This run uses the IHP SG13G2 PDK with a modified .lib file. The gates' delay, capacitance and power values were changed, so the results differ from those of the original IHP SG13G2. The other PDK files (.lef, .gds, wire RC) are unchanged.

[src/rtl/sipo_loader.sv]
// Serial-in, parallel-out frame assembler. It collects N start-framed serial bits into pdo
// and pulses pl in the same cycle so a downstream parallel-load register captures pdo directly.
module sipo_loader #(
  parameter int unsigned N         = 12,
  parameter int unsigned MSB_FIRST = 1
) (
  input  logic         clk,
  input  logic         rst_n,
  input  logic         start,
  input  logic         sin,
  input  logic         sin_vld,
  output logic [N-1:0] pdo,
  output logic         pl,
  output logic         busy,
  output logic         abort
);

  localparam int unsigned CW = (N > 1) ? $clog2(N) : 1;
  localparam logic [CW-1:0] LastCnt = CW'(N - 1);

  typedef enum logic {StIdle, StShift} state_e;

  state_e         r_state, w_state_d;
  logic [N-1:0]   r_sr, w_sr_d;
  logic [CW-1:0]  r_cnt, w_cnt_d;
  logic [N-1:0]   r_pdo, w_pdo_d;
  logic           r_pl, w_pl_d;
  logic           r_abort, w_abort_d;
  logic [N-1:0]   w_sr_shift;

  // Bit order is fixed at elaboration; the current sin is always folded into the shifted word.
  assign w_sr_shift = (MSB_FIRST != 0) ? {r_sr[N-2:0], sin} : {sin, r_sr[N-1:1]};

  always_comb begin
    w_state_d = r_state;
    w_sr_d    = r_sr;
    w_cnt_d   = r_cnt;
    w_pdo_d   = r_pdo;
    w_pl_d    = 1'b0;
    w_abort_d = 1'b0;
    unique case (r_state)
      StIdle: begin
        if (start) begin
          w_state_d = StShift;
          w_sr_d    = '0;
          w_cnt_d   = '0;
        end
      end
      StShift: begin
        // start has priority over data, even on what would be the final bit.
        if (start) begin
          w_abort_d = 1'b1;
          w_sr_d    = '0;
          w_cnt_d   = '0;
        end else if (sin_vld) begin
          w_sr_d = w_sr_shift;
          if (r_cnt == LastCnt) begin
            w_pdo_d   = w_sr_shift;
            w_pl_d    = 1'b1;
            w_state_d = StIdle;
            w_cnt_d   = '0;
          end else begin
            w_cnt_d = r_cnt + CW'(1);
          end
        end
      end
      default: w_state_d = StIdle;
    endcase
  end

  always_ff @(posedge clk or negedge rst_n) begin
    if (!rst_n) begin
      r_state <= StIdle;
      r_sr    <= '0;
      r_cnt   <= '0;
      r_pdo   <= '0;
      r_pl    <= 1'b0;
      r_abort <= 1'b0;
    end else begin
      r_state <= w_state_d;
      r_sr    <= w_sr_d;
      r_cnt   <= w_cnt_d;
      r_pdo   <= w_pdo_d;
      r_pl    <= w_pl_d;
      r_abort <= w_abort_d;
    end
  end

  assign pdo   = r_pdo;
  assign pl    = r_pl;
  assign abort = r_abort;
  assign busy  = (r_state == StShift);

endmodule

[config.mk]
export PLATFORM = ihp-sg13g2
export DESIGN_NAME = sipo_loader
export DESIGN_NICKNAME = d
export VERILOG_FILES = /design/src/rtl/sipo_loader.sv
export SDC_FILE = /design/constraint.sdc
export NUM_CORES = 1
export LEC_CHECK = 0
export ABC_CLOCK_PERIOD_IN_PS = 1200
export BUFFER_PORTS_ARGS = -buffer_cell sg13g2_buf_2
export CAP_MARGIN = 10
export CORE_MARGIN = 30
export CORE_UTILIZATION = 54
export CTS_BUF_LIST = sg13g2_buf_16
export DETAILED_ROUTE_END_ITERATION = 8
export GPL_ROUTABILITY_DRIVEN = 1
export LIB_FILES = /design/modified/sg13g2_stdcell_typ_1p20V_25C.lib
export PLACE_DENSITY = 0.91
export SYNTH_ARGS = -nofsm -noshare
export SYNTH_HDL_FRONTEND = slang
export SYNTH_SLANG_ARGS = --single-unit
[constraint.sdc]
create_clock -name clk -period 1.2 [get_ports clk]
set_clock_uncertainty 0.2 [all_clocks]
set_input_delay 0.18 -clock clk [delete_from_list [all_inputs] [get_ports clk]]
set_output_delay 0.18 -clock clk [all_outputs]
set_load 0.1 [all_outputs]
[ihp-sg13g2_excerpts/config.mk]
# From ihp-sg13g2/config.mk (excerpt)
# A value set with ?= is a default, which the design's own settings replace.
export DONT_USE_CELLS += \
sg13g2_lgcp_1 \
sg13g2_sighold \
sg13g2_slgcp_1 \
sg13g2_dfrbp_2
export MIN_ROUTING_LAYER    ?= Metal2
export MAX_ROUTING_LAYER    ?= Metal5
[ihp-sg13g2_excerpts/tech.lef]
# From ihp-sg13g2/lef/sg13g2_tech.lef (excerpt)
LAYER Metal2
  TYPE ROUTING ;
  DIRECTION VERTICAL ;
  PITCH 0.48 ;
  WIDTH 0.20 ;
END Metal2
LAYER Metal3
  TYPE ROUTING ;
  DIRECTION HORIZONTAL ;
  PITCH 0.42 ;
  WIDTH 0.20 ;
END Metal3
LAYER Metal4
  TYPE ROUTING ;
  DIRECTION VERTICAL ;
  PITCH 0.48 ;
  WIDTH 0.20 ;
END Metal4
LAYER Metal5
  TYPE ROUTING ;
  DIRECTION HORIZONTAL ;
  PITCH 0.42 ;
  WIDTH 0.20 ;
END Metal5
# From ihp-sg13g2/lef/sg13g2_stdcell.lef (excerpt)
SITE CoreSite
  CLASS CORE ;
  SIZE 0.48 BY 3.78 ;
END CoreSite
[ihp-sg13g2_excerpts/setRC.tcl]
# From ihp-sg13g2/setRC.tcl (excerpt)
# Resistance in kohm and capacitance in pF, per um of wire. Final timing uses extracted values instead.
set_layer_rc -layer Metal2 -resistance 2.53519E-03 -capacitance 1.69121E-04
set_layer_rc -layer Metal3 -resistance 1.54329E-03 -capacitance 1.82832E-04
set_layer_rc -layer Metal4 -resistance 6.31424E-04 -capacitance 1.66454E-04
set_layer_rc -layer Metal5 -resistance 6.84051E-04 -capacitance 8.57431E-05
set_wire_rc -signal -resistance 2.07259E-03 -capacitance 1.73072E-04
set_wire_rc -clock -resistance 2.48603E-03 -capacitance 1.44812E-04
[ihp-sg13g2_excerpts/modified/cells.lib]
/* modified .lib: these are not the original PDK's values */
/* Excerpt of the modified library that the flow read. It holds, for a selection of cell families,
   the type with the most instances after synthesis of the first run. It also covers part of the
   worst setup path after synthesis of the first run. Some of that path's arcs have their delay
   table, with only the index points near the path's slews and loads. Where several tables fit an
   arc's edges, the slowest sets its delay; tables that set no delay on this path are left out.
   Further tables are examples, with their first few index points only. Other cells, attributes and
   tables are omitted. */
/* /design/modified/sg13g2_stdcell_typ_1p20V_25C.lib (modified) */
library (sg13g2_stdcell_typ_1p20V_25C) {
  delay_model : table_lookup;
  capacitive_load_unit (1,pf);
  leakage_power_unit : "1pW";
  time_unit : "1ns";
  voltage_unit : "1V";
  input_threshold_pct_fall : 50;
  input_threshold_pct_rise : 50;
  nom_voltage : 1.2;
  output_threshold_pct_fall : 50;
  output_threshold_pct_rise : 50;
  slew_lower_threshold_pct_fall : 20;
  slew_lower_threshold_pct_rise : 20;
  slew_upper_threshold_pct_fall : 80;
  slew_upper_threshold_pct_rise : 80;
  power_lut_template (POWER_7x7ds1) {
    variable_1 : input_transition_time;
    variable_2 : total_output_net_capacitance;
  }
  lu_table_template (TIMING_DELAY_7x7ds1) {
    variable_1 : input_net_transition;
    variable_2 : total_output_net_capacitance;
  }
  power_lut_template (passive_POWER_7x1ds1) {
    variable_1 : input_transition_time;
  }
  cell (sg13g2_a21oi_1) {
    area : 9.072;
    cell_leakage_power : 149.965;
    pin (Y) {
      direction : "output";
      function : "!((A1*A2)+B1)";
      timing () {
        related_pin : "A1";
        timing_sense : negative_unate;
        timing_type : combinational;
        cell_rise (TIMING_DELAY_7x7ds1) {
          index_1 ("0.0186, 0.0966");
          index_2 ("0.001, 0.0234");
          values ( \
            "0.0394046, 0.150111", \
            "0.0610242, 0.177376" \
          );
        }
      }
    }
    pin (A1) {
      direction : "input";
      capacitance : 0.0029235;
    }
    pin (A2) {
      direction : "input";
      capacitance : 0.00295801;
    }
    pin (B1) {
      direction : "input";
      capacitance : 0.00279194;
    }
  }
  cell (sg13g2_and2_1) {
    area : 9.072;
    cell_leakage_power : 271.092;
    pin (X) {
      direction : "output";
      function : "(A*B)";
      timing () {
        related_pin : "A";
        timing_sense : positive_unate;
        timing_type : combinational;
        cell_rise (TIMING_DELAY_7x7ds1) {
          index_1 ("0.0186, 0.0966, 0.174");
          index_2 ("0.001, 0.0234, 0.039");
          values ( \
            "0.0888387, 0.18101, 0.239572", \
            "0.131973, 0.225448, 0.283908", \
            "0.160279, 0.254861, 0.313624" \
          );
        }
      }
    }
    pin (A) {
      direction : "input";
      capacitance : 0.00292394;
    }
    pin (B) {
      direction : "input";
      capacitance : 0.00291654;
    }
  }
  cell (sg13g2_buf_1) {
    area : 7.2576;
    cell_leakage_power : 140.103;
    pin (X) {
      direction : "output";
      function : "A";
    }
    pin (A) {
      direction : "input";
      capacitance : 0.00251236;
    }
  }
  cell (sg13g2_buf_8) {
    area : 23.5872;
    pin (X) {
      direction : "output";
      function : "A";
      timing () {
        related_pin : "A";
        timing_sense : positive_unate;
        timing_type : combinational;
        cell_rise (TIMING_DELAY_7x7ds1) {
          index_1 ("0.174, 0.3294");
          index_2 ("0.001, 0.1872");
          values ( \
            "0.1029, 0.169003", \
            "0.133844, 0.20383" \
          );
        }
      }
    }
    pin (A) {
      direction : "input";
      capacitance : 0.00950802;
    }
  }
  cell (sg13g2_dfrbpq_1) {
    area : 48.9888;
    cell_leakage_power : 1087.4;
    pin (Q) {
      direction : "output";
      function : "IQ";
      timing () {
        related_pin : "CLK";
        timing_sense : non_unate;
        timing_type : rising_edge;
        cell_rise (TIMING_DELAY_7x7ds1) {
          index_1 ("0.0186, 0.0966");
          index_2 ("0.108, 0.18");
          values ( \
            "0.383279, 0.550587", \
            "0.415184, 0.5826" \
          );
        }
      }
    }
    pin (CLK) {
      direction : "input";
      capacitance : 0.00329592;
      internal_power () {
        rise_power (passive_POWER_7x1ds1) {
          index_1 ("0.0186, 0.0966, 0.174");
          values ( \
            "0.0201052, 0.0194021, 0.0194502" \
          );
        }
      }
    }
    pin (D) {
      direction : "input";
      capacitance : 0.00168935;
    }
    pin (RESET_B) {
      direction : "input";
      capacitance : 0.00605313;
    }
    ff (IQ,IQN) {
      clear : "RESET_B'";
      clocked_on : "CLK";
      next_state : "D";
    }
  }
  cell (sg13g2_inv_1) {
    area : 5.4432;
    cell_leakage_power : 145.537;
    pin (Y) {
      direction : "output";
      function : "!(A)";
      timing () {
        related_pin : "A";
        timing_sense : negative_unate;
        timing_type : combinational;
        cell_rise (TIMING_DELAY_7x7ds1) {
          index_1 ("0.0186, 0.0966, 0.174");
          index_2 ("0.001, 0.0234");
          values ( \
            "0.0285849, 0.118007", \
            "0.0553684, 0.177057", \
            "0.0687484, 0.223832" \
          );
        }
      }
    }
    pin (A) {
      direction : "input";
      capacitance : 0.00318287;
    }
  }
  cell (sg13g2_mux2_1) {
    area : 18.144;
    cell_leakage_power : 416.313;
    pin (X) {
      direction : "output";
      function : "(!S*A0)+(S*A1)";
      timing () {
        related_pin : "S";
        timing_sense : negative_unate;
        timing_type : combinational;
        when : "(A0 * !A1)";
        cell_fall (TIMING_DELAY_7x7ds1) {
          index_1 ("0.0186, 0.0966");
          index_2 ("0.001, 0.0234");
          values ( \
            "0.110886, 0.163747", \
            "0.137594, 0.190398" \
          );
        }
      }
      internal_power () {
        related_pin : "S";
        rise_power (POWER_7x7ds1) {
          index_1 ("0.0186, 0.0966");
          index_2 ("0.001, 0.0234, 0.039");
          values ( \
            "0.0103475, 0.0107814, 0.0108128", \
            "0.0102434, 0.0106553, 0.0107218" \
          );
        }
      }
    }
    pin (A0) {
      direction : "input";
      capacitance : 0.00241908;
    }
    pin (A1) {
      direction : "input";
      capacitance : 0.00250961;
    }
    pin (S) {
      direction : "input";
      capacitance : 0.00439377;
    }
  }
  cell (sg13g2_nand2_1) {
    area : 7.2576;
    cell_leakage_power : 164.116;
    pin (Y) {
      direction : "output";
      function : "!(A*B)";
      internal_power () {
        related_pin : "B";
        rise_power (POWER_7x7ds1) {
          index_1 ("0.0186, 0.0966, 0.174");
          index_2 ("0.001, 0.0234, 0.039");
          values ( \
            "0.00249359, 0.0026822, 0.00265065", \
            "0.00229858, 0.00250818, 0.00251482", \
            "0.0024473, 0.00242935, 0.00247679" \
          );
        }
      }
    }
    pin (A) {
      direction : "input";
      capacitance : 0.00256848;
    }
    pin (B) {
      direction : "input";
      capacitance : 0.00265053;
    }
  }
  cell (sg13g2_nand2_2) {
    area : 10.8864;
    pin (Y) {
      direction : "output";
      function : "!(A*B)";
      timing () {
        related_pin : "A";
        timing_sense : negative_unate;
        timing_type : combinational;
        cell_fall (TIMING_DELAY_7x7ds1) {
          index_1 ("0.3294, 0.6408, 1.263");
          index_2 ("0.001, 0.0468");
          values ( \
            "0.0763355, 0.262417", \
            "0.099341, 0.346731", \
            "0.131764, 0.467953" \
          );
        }
      }
    }
    pin (A) {
      direction : "input";
      capacitance : 0.00497654;
    }
    pin (B) {
      direction : "input";
      capacitance : 0.00508469;
    }
  }
  cell (sg13g2_nor2b_1) {
    area : 9.072;
    cell_leakage_power : 272.239;
    pin (Y) {
      direction : "output";
      function : "!(A+!B_N)";
    }
    pin (A) {
      direction : "input";
      capacitance : 0.00274807;
    }
    pin (B_N) {
      direction : "input";
      capacitance : 0.00212997;
    }
  }
  cell (sg13g2_nor4_2) {
    area : 21.7728;
    pin (Y) {
      direction : "output";
      function : "!(A+B+C+D)";
      timing () {
        related_pin : "D";
        timing_sense : negative_unate;
        timing_type : combinational;
        cell_rise (TIMING_DELAY_7x7ds1) {
          index_1 ("0.0966, 0.174");
          index_2 ("0.001, 0.0468");
          values ( \
            "0.0752874, 0.318012", \
            "0.0908367, 0.341767" \
          );
        }
      }
    }
    pin (A) {
      direction : "input";
      capacitance : 0.00541335;
    }
    pin (B) {
      direction : "input";
      capacitance : 0.00537413;
    }
    pin (C) {
      direction : "input";
      capacitance : 0.00533174;
    }
    pin (D) {
      direction : "input";
      capacitance : 0.00520193;
    }
  }
  cell (sg13g2_or3_1) {
    area : 12.7008;
    cell_leakage_power : 286.519;
    pin (X) {
      direction : "output";
      function : "(A+B+C)";
      timing () {
        related_pin : "A";
        timing_sense : positive_unate;
        timing_type : combinational;
        cell_rise (TIMING_DELAY_7x7ds1) {
          index_1 ("0.0186, 0.0966");
          index_2 ("0.001, 0.0234, 0.039");
          values ( \
            "0.0593919, 0.121621, 0.161834", \
            "0.0970066, 0.159599, 0.199775" \
          );
        }
      }
    }
    pin (A) {
      direction : "input";
      capacitance : 0.00210133;
    }
    pin (B) {
      direction : "input";
      capacitance : 0.00204738;
    }
    pin (C) {
      direction : "input";
      capacitance : 0.00194649;
    }
  }
  cell (sg13g2_xnor2_1) {
    area : 14.5152;
    cell_leakage_power : 245.406;
    pin (Y) {
      direction : "output";
      function : "!(A^B)";
      timing () {
        related_pin : "A";
        timing_sense : non_unate;
        timing_type : combinational;
        cell_rise (TIMING_DELAY_7x7ds1) {
          index_1 ("0.0186, 0.0966, 0.174");
          index_2 ("0.001, 0.0234");
          values ( \
            "0.0707149, 0.24234", \
            "0.106519, 0.284158", \
            "0.128761, 0.320277" \
          );
        }
      }
    }
    pin (A) {
      direction : "input";
      capacitance : 0.00618397;
    }
    pin (B) {
      direction : "input";
      capacitance : 0.00559714;
    }
  }
}
(results with the modified .lib)
# [Word level (Yosys, flattened, before mapping)]
# Cells that the tools add are included.
[word_totals] register_bits=30 latchBits=0 ramBits=0 romBits=0 output_inout_bits=15 word_cells=33 mem_count=0
[classes] add_sub_neg=1 multipliers=0 n_div=0 magnitude_cmp=0 eq_ne=3 n_shift=0 n_mux=19 n_bitwise=2 reduce_logical=2
[ops] operator="$mux 11" n=3
[ops] operator="$pmux 11 s2" n=1
[ops] operator="$mux 4" n=4
[ops] operator="$mux 1" n=9
[ops] operator="$pmux 4 s2" n=1
[ops] operator="$add 4x1->4 const B" n=1
[ops] operator="$eq 4x4->1 const B" n=1
[ops] operator="$reduce_and 4->1" n=1
[ops] operator="$ne 3x3->1 const B" n=1
[ops] operator="$ne 2x2->1 const B" n=1
[ops] operator="$not 1->1" n=2
[ops] operator="$pmux 1 s2" n=1
[ops] operator="$reduce_and 2->1" n=1

# [Depth between registers and ports, before layout]
# Gate-level depths: netlist of the first run.
[logic_depth] depth_word=5 mapped_depth=4

# [Worst setup path after synthesis of the first run]
# OpenSTA, ideal clock, no wires.
[synth_timing] path_kind="reg2reg" start="register r_state, in the netlist busy" end="register r_pdo[10], in the netlist pdo[10]" setup_time_ps=103 t_arrival_ps=961 required_time_ps=897 setup_slack_ps=-64 path_stages_with_launch=5 path_buffers=1 synth_period_minus_slack_ps=1264 path_cell_list="dfrbpq_1 nand2_2 nor4_2 buf_8 mux2_1"
[synth_via] elab_chain_cells=1
[synth_rtl] element="from (decl)" line="23" rtl="state_e r_state, w_state_d;"
[synth_rtl] element="from (signal assigned)" line="73" rtl="r_state <= StIdle;"
[synth_rtl] element="from (signal assigned)" line="80" rtl="r_state <= w_state_d;"
[synth_rtl] element="$reduce_and 4->1 (no source line)"
[synth_rtl] element="to (signal assigned)" line="83" rtl="r_pdo <= w_pdo_d;"
[synth_rtl] element="to (decl)" line="26" rtl="logic [N-1:0] r_pdo, w_pdo_d;"
# No other way between the ends.
# A chain may end at the register's enable or synchronous reset.

# [Worst setup path in the final report of the first run]
[layout_timing] start="register r_cnt[0]" end="register r_pdo[5], in the netlist pdo[5]"
[layout_via] elab_chain_cells=2
[layout_rtl] element="from (decl)" line="25" rtl="logic [CW-1:0] r_cnt, w_cnt_d;"
[layout_rtl] element="from (signal assigned)" line="82" rtl="r_cnt <= w_cnt_d;"
[layout_rtl] element="$eq 4x4->1" line="57" rtl="if (r_cnt == LastCnt) begin"
[layout_rtl] element="$reduce_and 4->1 (no source line)"
# No other way between the ends.

# [Use of the excerpt's cells after synthesis of the first run]
[synth_cell_usage] cell_type="dfrbpq_1" n=30 total_area_um2=1469.7
[synth_cell_usage] cell_type="nand2_1" n=24 total_area_um2=174.2
[synth_cell_usage] cell_type="a21oi_1" n=12 total_area_um2=108.9
[synth_cell_usage] cell_type="mux2_1" n=10 total_area_um2=181.4
[synth_cell_usage] cell_type="buf_1" n=3 total_area_um2=21.8
[synth_cell_usage] cell_type="or3_1" n=2 total_area_um2=25.4
[synth_cell_usage] cell_type="and2_1" n=2 total_area_um2=18.1
[synth_cell_usage] cell_type="nor2b_1" n=2 total_area_um2=18.1
[synth_cell_usage] cell_type="buf_8" n=1 total_area_um2=23.6
[synth_cell_usage] cell_type="nor4_2" n=1 total_area_um2=21.8
[synth_cell_usage] cell_type="xnor2_1" n=1 total_area_um2=14.5
[synth_cell_usage] cell_type="nand2_2" n=1 total_area_um2=10.9
[synth_cell_usage] cell_type="inv_1" n=1 total_area_um2=5.4
[synth_cell_usage] cell_type="types not in the excerpt (8)" n=11 total_area_um2=150.6
[synth_cell_usage] cell_type="total" n=101 total_area_um2=2244.4

# [Slew, load and delay along the worst setup path after synthesis of the first run]
# OpenSTA, ideal clock, no wires.
[synth_path_start] path_kind="reg2reg" launch_clock_arrival_ns=0.0000
[synth_path_arcs] cell_type="dfrbpq_1" pins="CLK->Q" edges="rise->rise" in_slew_ns=0.0000 fanout=7 output_load_pF=0.1191 arc_delay_ns=0.4015
[synth_path_arcs] cell_type="nand2_2" pins="A->Y" edges="rise->fall" in_slew_ns=0.4090 fanout=3 output_load_pF=0.0100 arc_delay_ns=0.1221
[synth_path_arcs] cell_type="nor4_2" pins="D->Y" edges="fall->rise" in_slew_ns=0.0978 fanout=4 output_load_pF=0.0230 arc_delay_ns=0.1919
[synth_path_arcs] cell_type="buf_8" pins="A->X" edges="rise->rise" in_slew_ns=0.2210 fanout=10 output_load_pF=0.0416 arc_delay_ns=0.1269
[synth_path_arcs] cell_type="mux2_1" pins="S->X" edges="rise->fall" in_slew_ns=0.0371 fanout=1 output_load_pF=0.0017 arc_delay_ns=0.1189
[synth_capture] t_arrival_ns=0.9613 required_time_ns=0.8972 setup_slack_ns=-0.0641

(results with the modified .lib)
==> results of run 1 <==
sequential cells by signal, summed over array words and instances, names as in the netlist:
name and flops:
pdo 12, r_sr 11, r_cnt 4, abort 1, busy 1, pl 1
path summary, 6_finish.rpt:
kind                            startpoint       end  slack (ps)  cells after the start
worst max-delay path              r_cnt[0]    pdo[5]         120                      4
worst min-delay path                   sin   r_sr[0]           7                      3
worst max register to register    r_cnt[0]    pdo[5]         120                      4
worst min register to register      pdo[8]    pdo[8]          60                      1
max in group asynchronous            rst_n  r_cnt[0]         500                      2
min in group asynchronous            rst_n  r_cnt[1]          30                      1
layout by cell type, fill, tap and decap left out, types with 3 or more instances in the layout:
cell      count
nand2_1      24
dfrbpq_1     29
buf_1         9
buf_16        9
a21oi_1      12
mux2_2        3
mux2_1       10
inv_1         8
buf_2        20
cell usage after synthesis:
| cell type | n | area, sq um |
|---|---|---|
| nor4_2 | 1 | 21.77 |
| a21oi_1 | 12 | 108.9 |
| nand2_1 | 24 | 174.2 |
| xnor2_1 | 1 | 14.52 |
| a21o_1 | 1 | 12.70 |
| nand2b_2 | 1 | 14.52 |
| buf_8 | 1 | 23.59 |
| xor2_1 | 1 | 14.52 |
| nand3_1 | 1 | 9.072 |
| and2_1 | 2 | 18.14 |
| nand4_1 | 1 | 10.89 |
| buf_1 | 3 | 21.77 |
| nor2_1 | 2 | 14.52 |
| mux2_2 | 3 | 59.88 |
| buf_4 | 1 | 14.52 |
| nand2_2 | 1 | 10.89 |
| inv_1 | 1 | 5.443 |
| nor2b_1 | 2 | 18.14 |
| or3_1 | 2 | 25.40 |
| mux2_1 | 10 | 181.4 |
| dfrbpq_1 | 30 | 1470 |
power by group through the flow:
stage | Sequential, mW | Combinational [mW] | Clock [mW]
floorplan | 2.51 | 0.0283 | 0
global placement | 2.51 | 0.0623 | 0
detailed placement | 2.51 | 0.0646 | 0
CTS | 2.49 | 0.0680 | 2.03
global route | 2.49 | 0.0727 | 2.07
finish | 2.49 | 0.0679 | 2.01
metal layers:
layer,vias to the layer above,part of all wire [%],GRT usage (%)
Metal5,-,0,0
Metal4,0,0.41,0
Metal3,4,44,5.481
Metal2,369,55,8.419
Metal1,441,-,-
per-stage QoR:
| stage | setup WS (ps) | power, mW | area [sq um] |
|---|---|---|---|
| 6_report | 119.2 | 4.567 | 2896 |
| 3_5_place_dp | 58.74 | 2.571 | 2433 |
| 4_1_cts | 114.2 | 4.588 | 2896 |
| 2_1_floorplan | 94.36 | 2.540 | 2246 |
| 5_1_grt | 48.33 | 4.638 | 2896 |
| 3_3_place_gp | 112.0 | 2.568 | 2433 |
worst max-delay path, stage by stage, from the launching register on:
cell	delay [ps]
dfrbpq_1	170
nand2_1	90
nor4_2	180
buf_1	190
mux2_1	160
kinds of logic after synthesis:
kind of cell | after synthesis
XOR/XNOR | 2
AND/OR/NAND/NOR | 37
buffers and inverters | 6
flip-flops | 30
AO/OA/AOI/OAI | 13
multiplexers | 13
timing repair:
| action | CTS | global route |
|---|---|---|
| endpoints found under the hold margin | 2 | 0 |
| gates resized for setup | 0 | 0 |
| hold buffers | 1 | 0 |
cell type report:
cell class | instances | share of cell area (%)
Sequential cell | 30 | 50.81
Clock inverter | 7 | 1.316
Inverter | 1 | 0.1880
Multi-Input combinational cell | 65 | 24.50
Timing Repair Buffer | 30 | 9.085
Clock buffer | 9 | 14.10
==> qor.yml, run 1 <==
drt:
  postRouteAntennaNets: 0
  wl_metal2_mm: 2.018
  num_vias: 814
  drt_iter0_markers: 35
  wl_metal4_um: 15
  dr_wl_metal3_mm: 1.608
  drt-total-wl_mm: 3.641
  viasPerCell: 5.732
  dr.pass1.iters: 4
  wl_per_cell_um: 25.64
  drc: 0
power_and_ir_drop:
  netSwitchingFraction_pct: 9.983
  comb_power_share_pct: 1.5
  internal-power_mw: 4.111
  seqPwrFrac_pct: 54.6
  p_clk_share_pct: 44.0
  p_switching_uw: 455.9
  power.leakage_nw: 144.0
  ir_worst_vdd_v: 0.01283
  power_density_nw_per_um2: 1577
sta:
  fin_hold_ws_ps: 6.618
  min_period_over_period_pct: 90.06
  max_clock_freq_mhz: 925.3
  drv_fanout: 0
  setup_tns_ps: 0
  timing.final.hold_violations: 0
  max_slew_margin_pct: 91.31
  worst_pin_slew_ps: 217.9
  min_period_ps: 1081
  drv_slew: 0
  rsz0062_at_grt: "false"
  finalSetupViolations: 0
worst_setup_path:
  critPathRequiredTime_ps: 1040
  worst_setup_path_start_kind: "register"
  crit_arrival_ps: 920
  cp_max_fo: 8
  worst_setup_path_end_kind: "register"
  crit_type: "register to register"
global_routing:
  overflow: 0
  grt_pass1_wl_mm: 5.738
  grt_pass1_vias: 896
  track_usage_pct: 3.395
  antenna_found_initial: 0
  grt_max_degree: 9
yosys:
  syn_nets: 106
  ys_ff_latch: 30
  netlist_area_sq_um: 2244
  synthDistinctLibCells: 21
  synth.area.mux_share_pct: 10.75
  synth_comb_area_leader: "simple AND/OR/NAND/NOR gates"
  synth_compound_gate_area_share_pct: 5.416
  seq_area_frac_synth_pct: 65.48
  ys_warn_count: 1
  synthCells: 101
  synthXorXnorAreaFrac_pct: 1.293
  syn-mean-instance-area_sq_um: 22.22
  synthSimpleGateAreaFrac_pct: 14.15
layout:
  nFillCells: 167
  areaGrowthSynthToFinish_pct: 29.02
  multi_input_area_sq_um: 709.4
  post-route-util_pct: 75.00
  antenna_cells: 0
  finalNonFillerCells: 142
  seqCellArea_sq_um: 1471
  fin_nets: 142
  drive_above_1_share_pct: 25.35
placement:
  dp_cells: 125
  globalplace.congestion: 0.5035
  portBuffers: 19
  dp_hpwl_mm: 2.701
floorplanning:
  io_pins: 20
  coreArea_sq_um: 3861
  num_rows: 16
  tap-cell-count: 0
  die_y_um: 124.5
  die-area_sq_um: 15490
  chipWidth_um: 124.5
  start_util_pct: 58.13
cts:
  cts_num_sinks: 30
  clk_pin_slew_worst_paths_ps: 20
  cts_tree: "done"
  htreeDepth: 3
  cts-root-buf: "buf_16"
  clock_latency_ps: 140
  postCtsSetupRepairBufs: 0
  ctsLongestPathBuffers: 2
  cts_buffers: 9
status:
  status: "complete, no violations"
worst_hold_path:
  hold_class: "input port to register"
job:
  max_cap_viol_count: 0
Power figures use the tool's default switching activity.
==> run 2, diff against run 1 <==
--- a/config.mk
+++ b/config.mk
@@ -14,7 +14,7 @@
 export DETAILED_ROUTE_END_ITERATION = 8
 export GPL_ROUTABILITY_DRIVEN = 1
 export LIB_FILES = /design/modified/sg13g2_stdcell_typ_1p20V_25C.lib
-export PLACE_DENSITY = 0.91
+export PLACE_DENSITY = 0.79
 export SYNTH_ARGS = -nofsm -noshare
 export SYNTH_HDL_FRONTEND = slang
 export SYNTH_SLANG_ARGS = --single-unit
(results with the modified .lib)
==> qor.yml, run 2 (synthesis results as in run 1) <==
layout:
  largest_reg_flops: 12
  final_common_cell: "dfrbpq_1"
  drive_above_1_share_pct: 24.48
  fin_nets: 143
  antenna_cells: 0
  areaGrowthSynthToFinish_pct: 29.26
  final_cell_mix: "29 x dfrbpq_1, 24 x nand2_1, 19 x buf_2, 12 x a21oi_1, 11 x buf_1"
global_routing:
  grt_pass1_wl_mm: 5.709
  overflow: 0
  antenna_found_initial: 0
  grt_max_degree: 9
  grt_pass1_vias: 888
  track_usage_pct: 3.401
power_and_ir_drop:
  ir_worst_vdd_v: 0.006909
  power_density_nw_per_um2: 1577
  power.leakage_nw: 149.7
  total_power_mw: 4.574
worst_setup_path:
  worst_setup_path_start_kind: "register"
  crit_arrival_ps: 930
  ff2ff_path_depth: 4
  worst_setup_path_end_kind: "register"
  cp_max_fo: 8
  crit_type: "register to register"
  critPathRequiredTime_ps: 1040
cts:
  cts_hold_buffers: 1
  htreeDepth: 3
  cts_tree: "done"
  cts_buffers: 9
  clk_pin_slew_worst_paths_ps: 20
  postCtsSetupRepairBufs: 0
  cts_num_sinks: 30
  cts-root-buf: "buf_16"
  ctsLongestPathBuffers: 2
  clock_latency_ps: 140
  cts_resized: 0
drt:
  postRouteAntennaNets: 0
  drt-total-wl_mm: 3.575
  num_vias: 838
  drt_iter0_markers: 49
  wl_per_cell_um: 25.00
  viasPerCell: 5.860
  drc: 0
  dr.pass1.iters: 4
sta:
  setup_tns_ps: 0
  timing.final.hold_violations: 0
  min_period_over_period_pct: 90.77
  drv_slew: 0
  rsz0062_at_grt: "false"
  max_slew_margin_pct: 90.95
  drv_fanout: 0
  max_clock_freq_mhz: 918.1
  min_period_ps: 1089
  finalSetupViolations: 0
  worst_pin_slew_ps: 226.8
placement:
  portBuffers: 19
  globalplace.congestion: 0.4780
  dp_hpwl_mm: 2.633
floorplanning:
  chipWidth_um: 124.5
  die-area_sq_um: 15490
  coreArea_sq_um: 3861
  start_util_pct: 58.13
  die_y_um: 124.5
  num_rows: 16
  io_pins: 20
  tap-cell-count: 0
status:
  status: "complete, no violations"
worst_hold_path:
  hold_class: "input port to register"
  hold_path_depth: 3
job:
  max_cap_viol_count: 0
==> run 2: changes by cell type in the layout (fill, tap and decap cells not counted) <==
cell   previous run  this run
buf_1             9        11
buf_2            20        19
==> run 2: stage by stage <==
stage                     util, %  hold WS, ps  setup WS, ps  std cells  area, sq um
after global routing        75.14        21.22         36.97        143         2901
after CTS                   75.14       0.1407         99.46        143         2901
after detailed placement    63.16        52.38         54.53        126         2439
after global placement      63.16        45.99         117.9        126         2439
after floorplan                 -        34.13         94.36        101         2246
final                       75.14        9.952         110.8        143         2901
==> run 2: final cells by class <==
class	count	area [sq um]
Multi-Input combinational cell	65	709.4
Clock inverter	7	38.10
Timing Repair Buffer	31	268.5
Inverter	1	5.443
Fill cell	148	959.8
Sequential cell	30	1471
Clock buffer	9	408.2
==> run 2: metal layers <==
metal	vias up	routed length (um)	global-route usage [%]
Metal1	446	-	-
Metal4	0	47	0
Metal2	385	2070	8.886
Metal5	-	0	0
Metal3	7	1458	5.140
==> run 2: where the power goes <==
| part | switching, mW | internal [mW] | total (mW) |
|---|---|---|---|
| clock network | 0.415 | 1.60 | 2.01 |
| logic | 0.0411 | 0.0274 | 0.0685 |
| registers | 0.00594 | 2.49 | 2.49 |
| total | 0.463 | 4.11 | 4.57 |
==> run 2: final timing paths <==
kind / from / to / slack [ps]
max reg2reg: r_cnt[0] / pdo[10] / 110
max: r_cnt[0] / pdo[10] / 110
min reg2reg: pdo[4] / pdo[4] / 60
min: sin / r_sr[0] / 10
min in group asynchronous: rst_n / pdo[9] / 50
max in group asynchronous: rst_n / pdo[0] / 480
==> run 2: critical path, stage by stage (launching register included) <==
cell and delay [ps]:
dfrbpq_1 180, nand2_1 90, nor4_2 180, buf_1 190, mux2_1 160
==> run 3, diff against run 2 <==
--- a/config.mk
+++ b/config.mk
@@ -15,6 +15,7 @@
 export GPL_ROUTABILITY_DRIVEN = 1
 export LIB_FILES = /design/modified/sg13g2_stdcell_typ_1p20V_25C.lib
 export PLACE_DENSITY = 0.79
+export RECOVER_POWER = 100
 export SYNTH_ARGS = -nofsm -noshare
 export SYNTH_HDL_FRONTEND = slang
 export SYNTH_SLANG_ARGS = --single-unit
(results with the modified .lib)
==> qor.yml, run 3 (synthesis results as in run 1) <==
status:
  status: "complete, no violations"
drt:
  drt_iter0_markers: 50
  viasPerCell: 5.923
  drc: 0
  dr.pass1.iters: 4
  num_vias: 847
  postRouteAntennaNets: 0
  wl_per_cell_um: 24.99
  drt-total-wl_mm: 3.573
sta:
  min_period_ps: 1091
  timing.final.hold_violations: 0
  drv_fanout: 0
  worst_pin_slew_ps: 381.2
  max_slew_margin_pct: 84.80
  setup_tns_ps: 0
  finalSetupViolations: 0
  max_clock_freq_mhz: 916.4
  rsz0062_at_grt: "false"
  drv_slew: 0
  min_period_over_period_pct: 90.93
  fin_hold_ws_ps: 9.083
layout:
  antenna_cells: 0
  drive_above_1_share_pct: 11.89
  post-route-util_pct: 74.30
  final_common_cell: "dfrbpq_1"
  final_cell_mix: "30 x dfrbpq_1, 28 x buf_1, 24 x nand2_1, 12 x a21oi_1, 10 x mux2_1"
  largest_reg_flops: 12
  fin_area_sq_um: 2869
  fin_nets: 143
  areaGrowthSynthToFinish_pct: 27.81
floorplanning:
  num_rows: 16
  tap-cell-count: 0
  chipWidth_um: 124.5
  coreArea_sq_um: 3861
  die_y_um: 124.5
  io_pins: 20
  die-area_sq_um: 15490
  start_util_pct: 58.13
global_routing:
  grt_max_degree: 9
  overflow: 0
  grt_pass1_wl_mm: 5.709
  track_usage_pct: 3.401
  grt_pass1_vias: 888
  antenna_found_initial: 0
worst_setup_path:
  worst_setup_path_start_kind: "register"
  crit_family: "simple AND/OR/NAND/NOR gates"
  crit_slowest_cell: "buf_1"
  path_buf_inv: 1
  crit_type: "register to register"
  critPathRequiredTime_ps: 1040
  crit_chain: "nand2_1 > nor4_2 > buf_1 > mux2_1"
  worst_setup_path_end_kind: "register"
  crit_path_max_incr_delay_ps: 190
  cp_max_fo: 8
  crit_arrival_ps: 930
  ff2ff_setup_slack_ps: 110
cts:
  htreeDepth: 3
  cts_tree: "done"
  clock_latency_ps: 140
  cts-root-buf: "buf_16"
  cts_num_sinks: 30
  cts_buffers: 9
  ctsLongestPathBuffers: 2
  cts_resized: 0
  clk_pin_slew_worst_paths_ps: 20
power_and_ir_drop:
  total_power_mw: 4.572
  power_density_nw_per_um2: 1594
  ir_worst_vdd_v: 0.009227
  power.leakage_nw: 149.2
worst_hold_path:
  hold_class: "input port to register"
job:
  max_cap_viol_count: 0
placement:
  globalplace.congestion: 0.4780
  portBuffers: 19
  dp_hpwl_mm: 2.633
  placedInstanceArea_sq_um: 2439
run 3: cell types whose count changed in the layout (fill, tap and decap cells not counted):
cell	before	now
buf_1	11	28
buf_2	19	2
dfrbpq_1	29	30
dfrbpq_2	1	0
run 3: timing repair:
item / 4_1_cts / 5_1_grt
hold buffers: 1 / 0
setup buffers: 0 / 0
endpoints found under the hold margin: 3 / 0
endpoints found under the setup margin: 0 / 0
run 3: metrics by stage:
stage	worst slack [ps]	std cells
finish	108.8	143
global route	31.81	143
CTS	99.46	143
detailed placement	54.53	126
global placement	117.9	126
floorplan	94.36	101
run 3: tightest hold or removal path: stages:
cell and delay [ps]:
buf_2 50, nand2_1 30, a21oi_1 40
run 3: area by class of cell:
cell class	instances	area, sq um
Clock inverter	7	38.10
Sequential cell	30	1470
Inverter	1	5.443
Clock buffer	9	408.2
Timing Repair Buffer	31	237.7
Fill cell	152	992.5
Multi-Input combinational cell	65	709.4
run 3: power by group:
group | internal (mW) | total [mW] | switching [mW]
logic | 0.0257 | 0.0667 | 0.0410
registers | 2.49 | 2.49 | 0.00583
clock network | 1.60 | 2.01 | 0.415
run 3: worst paths after layout:
kind	startpoint	endpoint	cells past startpoint
max reg2reg	r_cnt[0]	pdo[10]	4
min	sin	r_sr[0]	3
min in group asynchronous	rst_n	pdo[9]	1
max in group asynchronous	rst_n	pdo[0]	2
max	r_cnt[0]	pdo[10]	4
min reg2reg	pdo[4]	pdo[4]	1
run 3: per-layer routing:
metal | global-route usage [%] | vias up | routed length, um
Metal1 | - | 443 | -
Metal2 | 8.886 | 394 | 2067
Metal3 | 5.140 | 10 | 1456
Metal4 | 0 | 0 | 48
Metal5 | 0 | - | 0
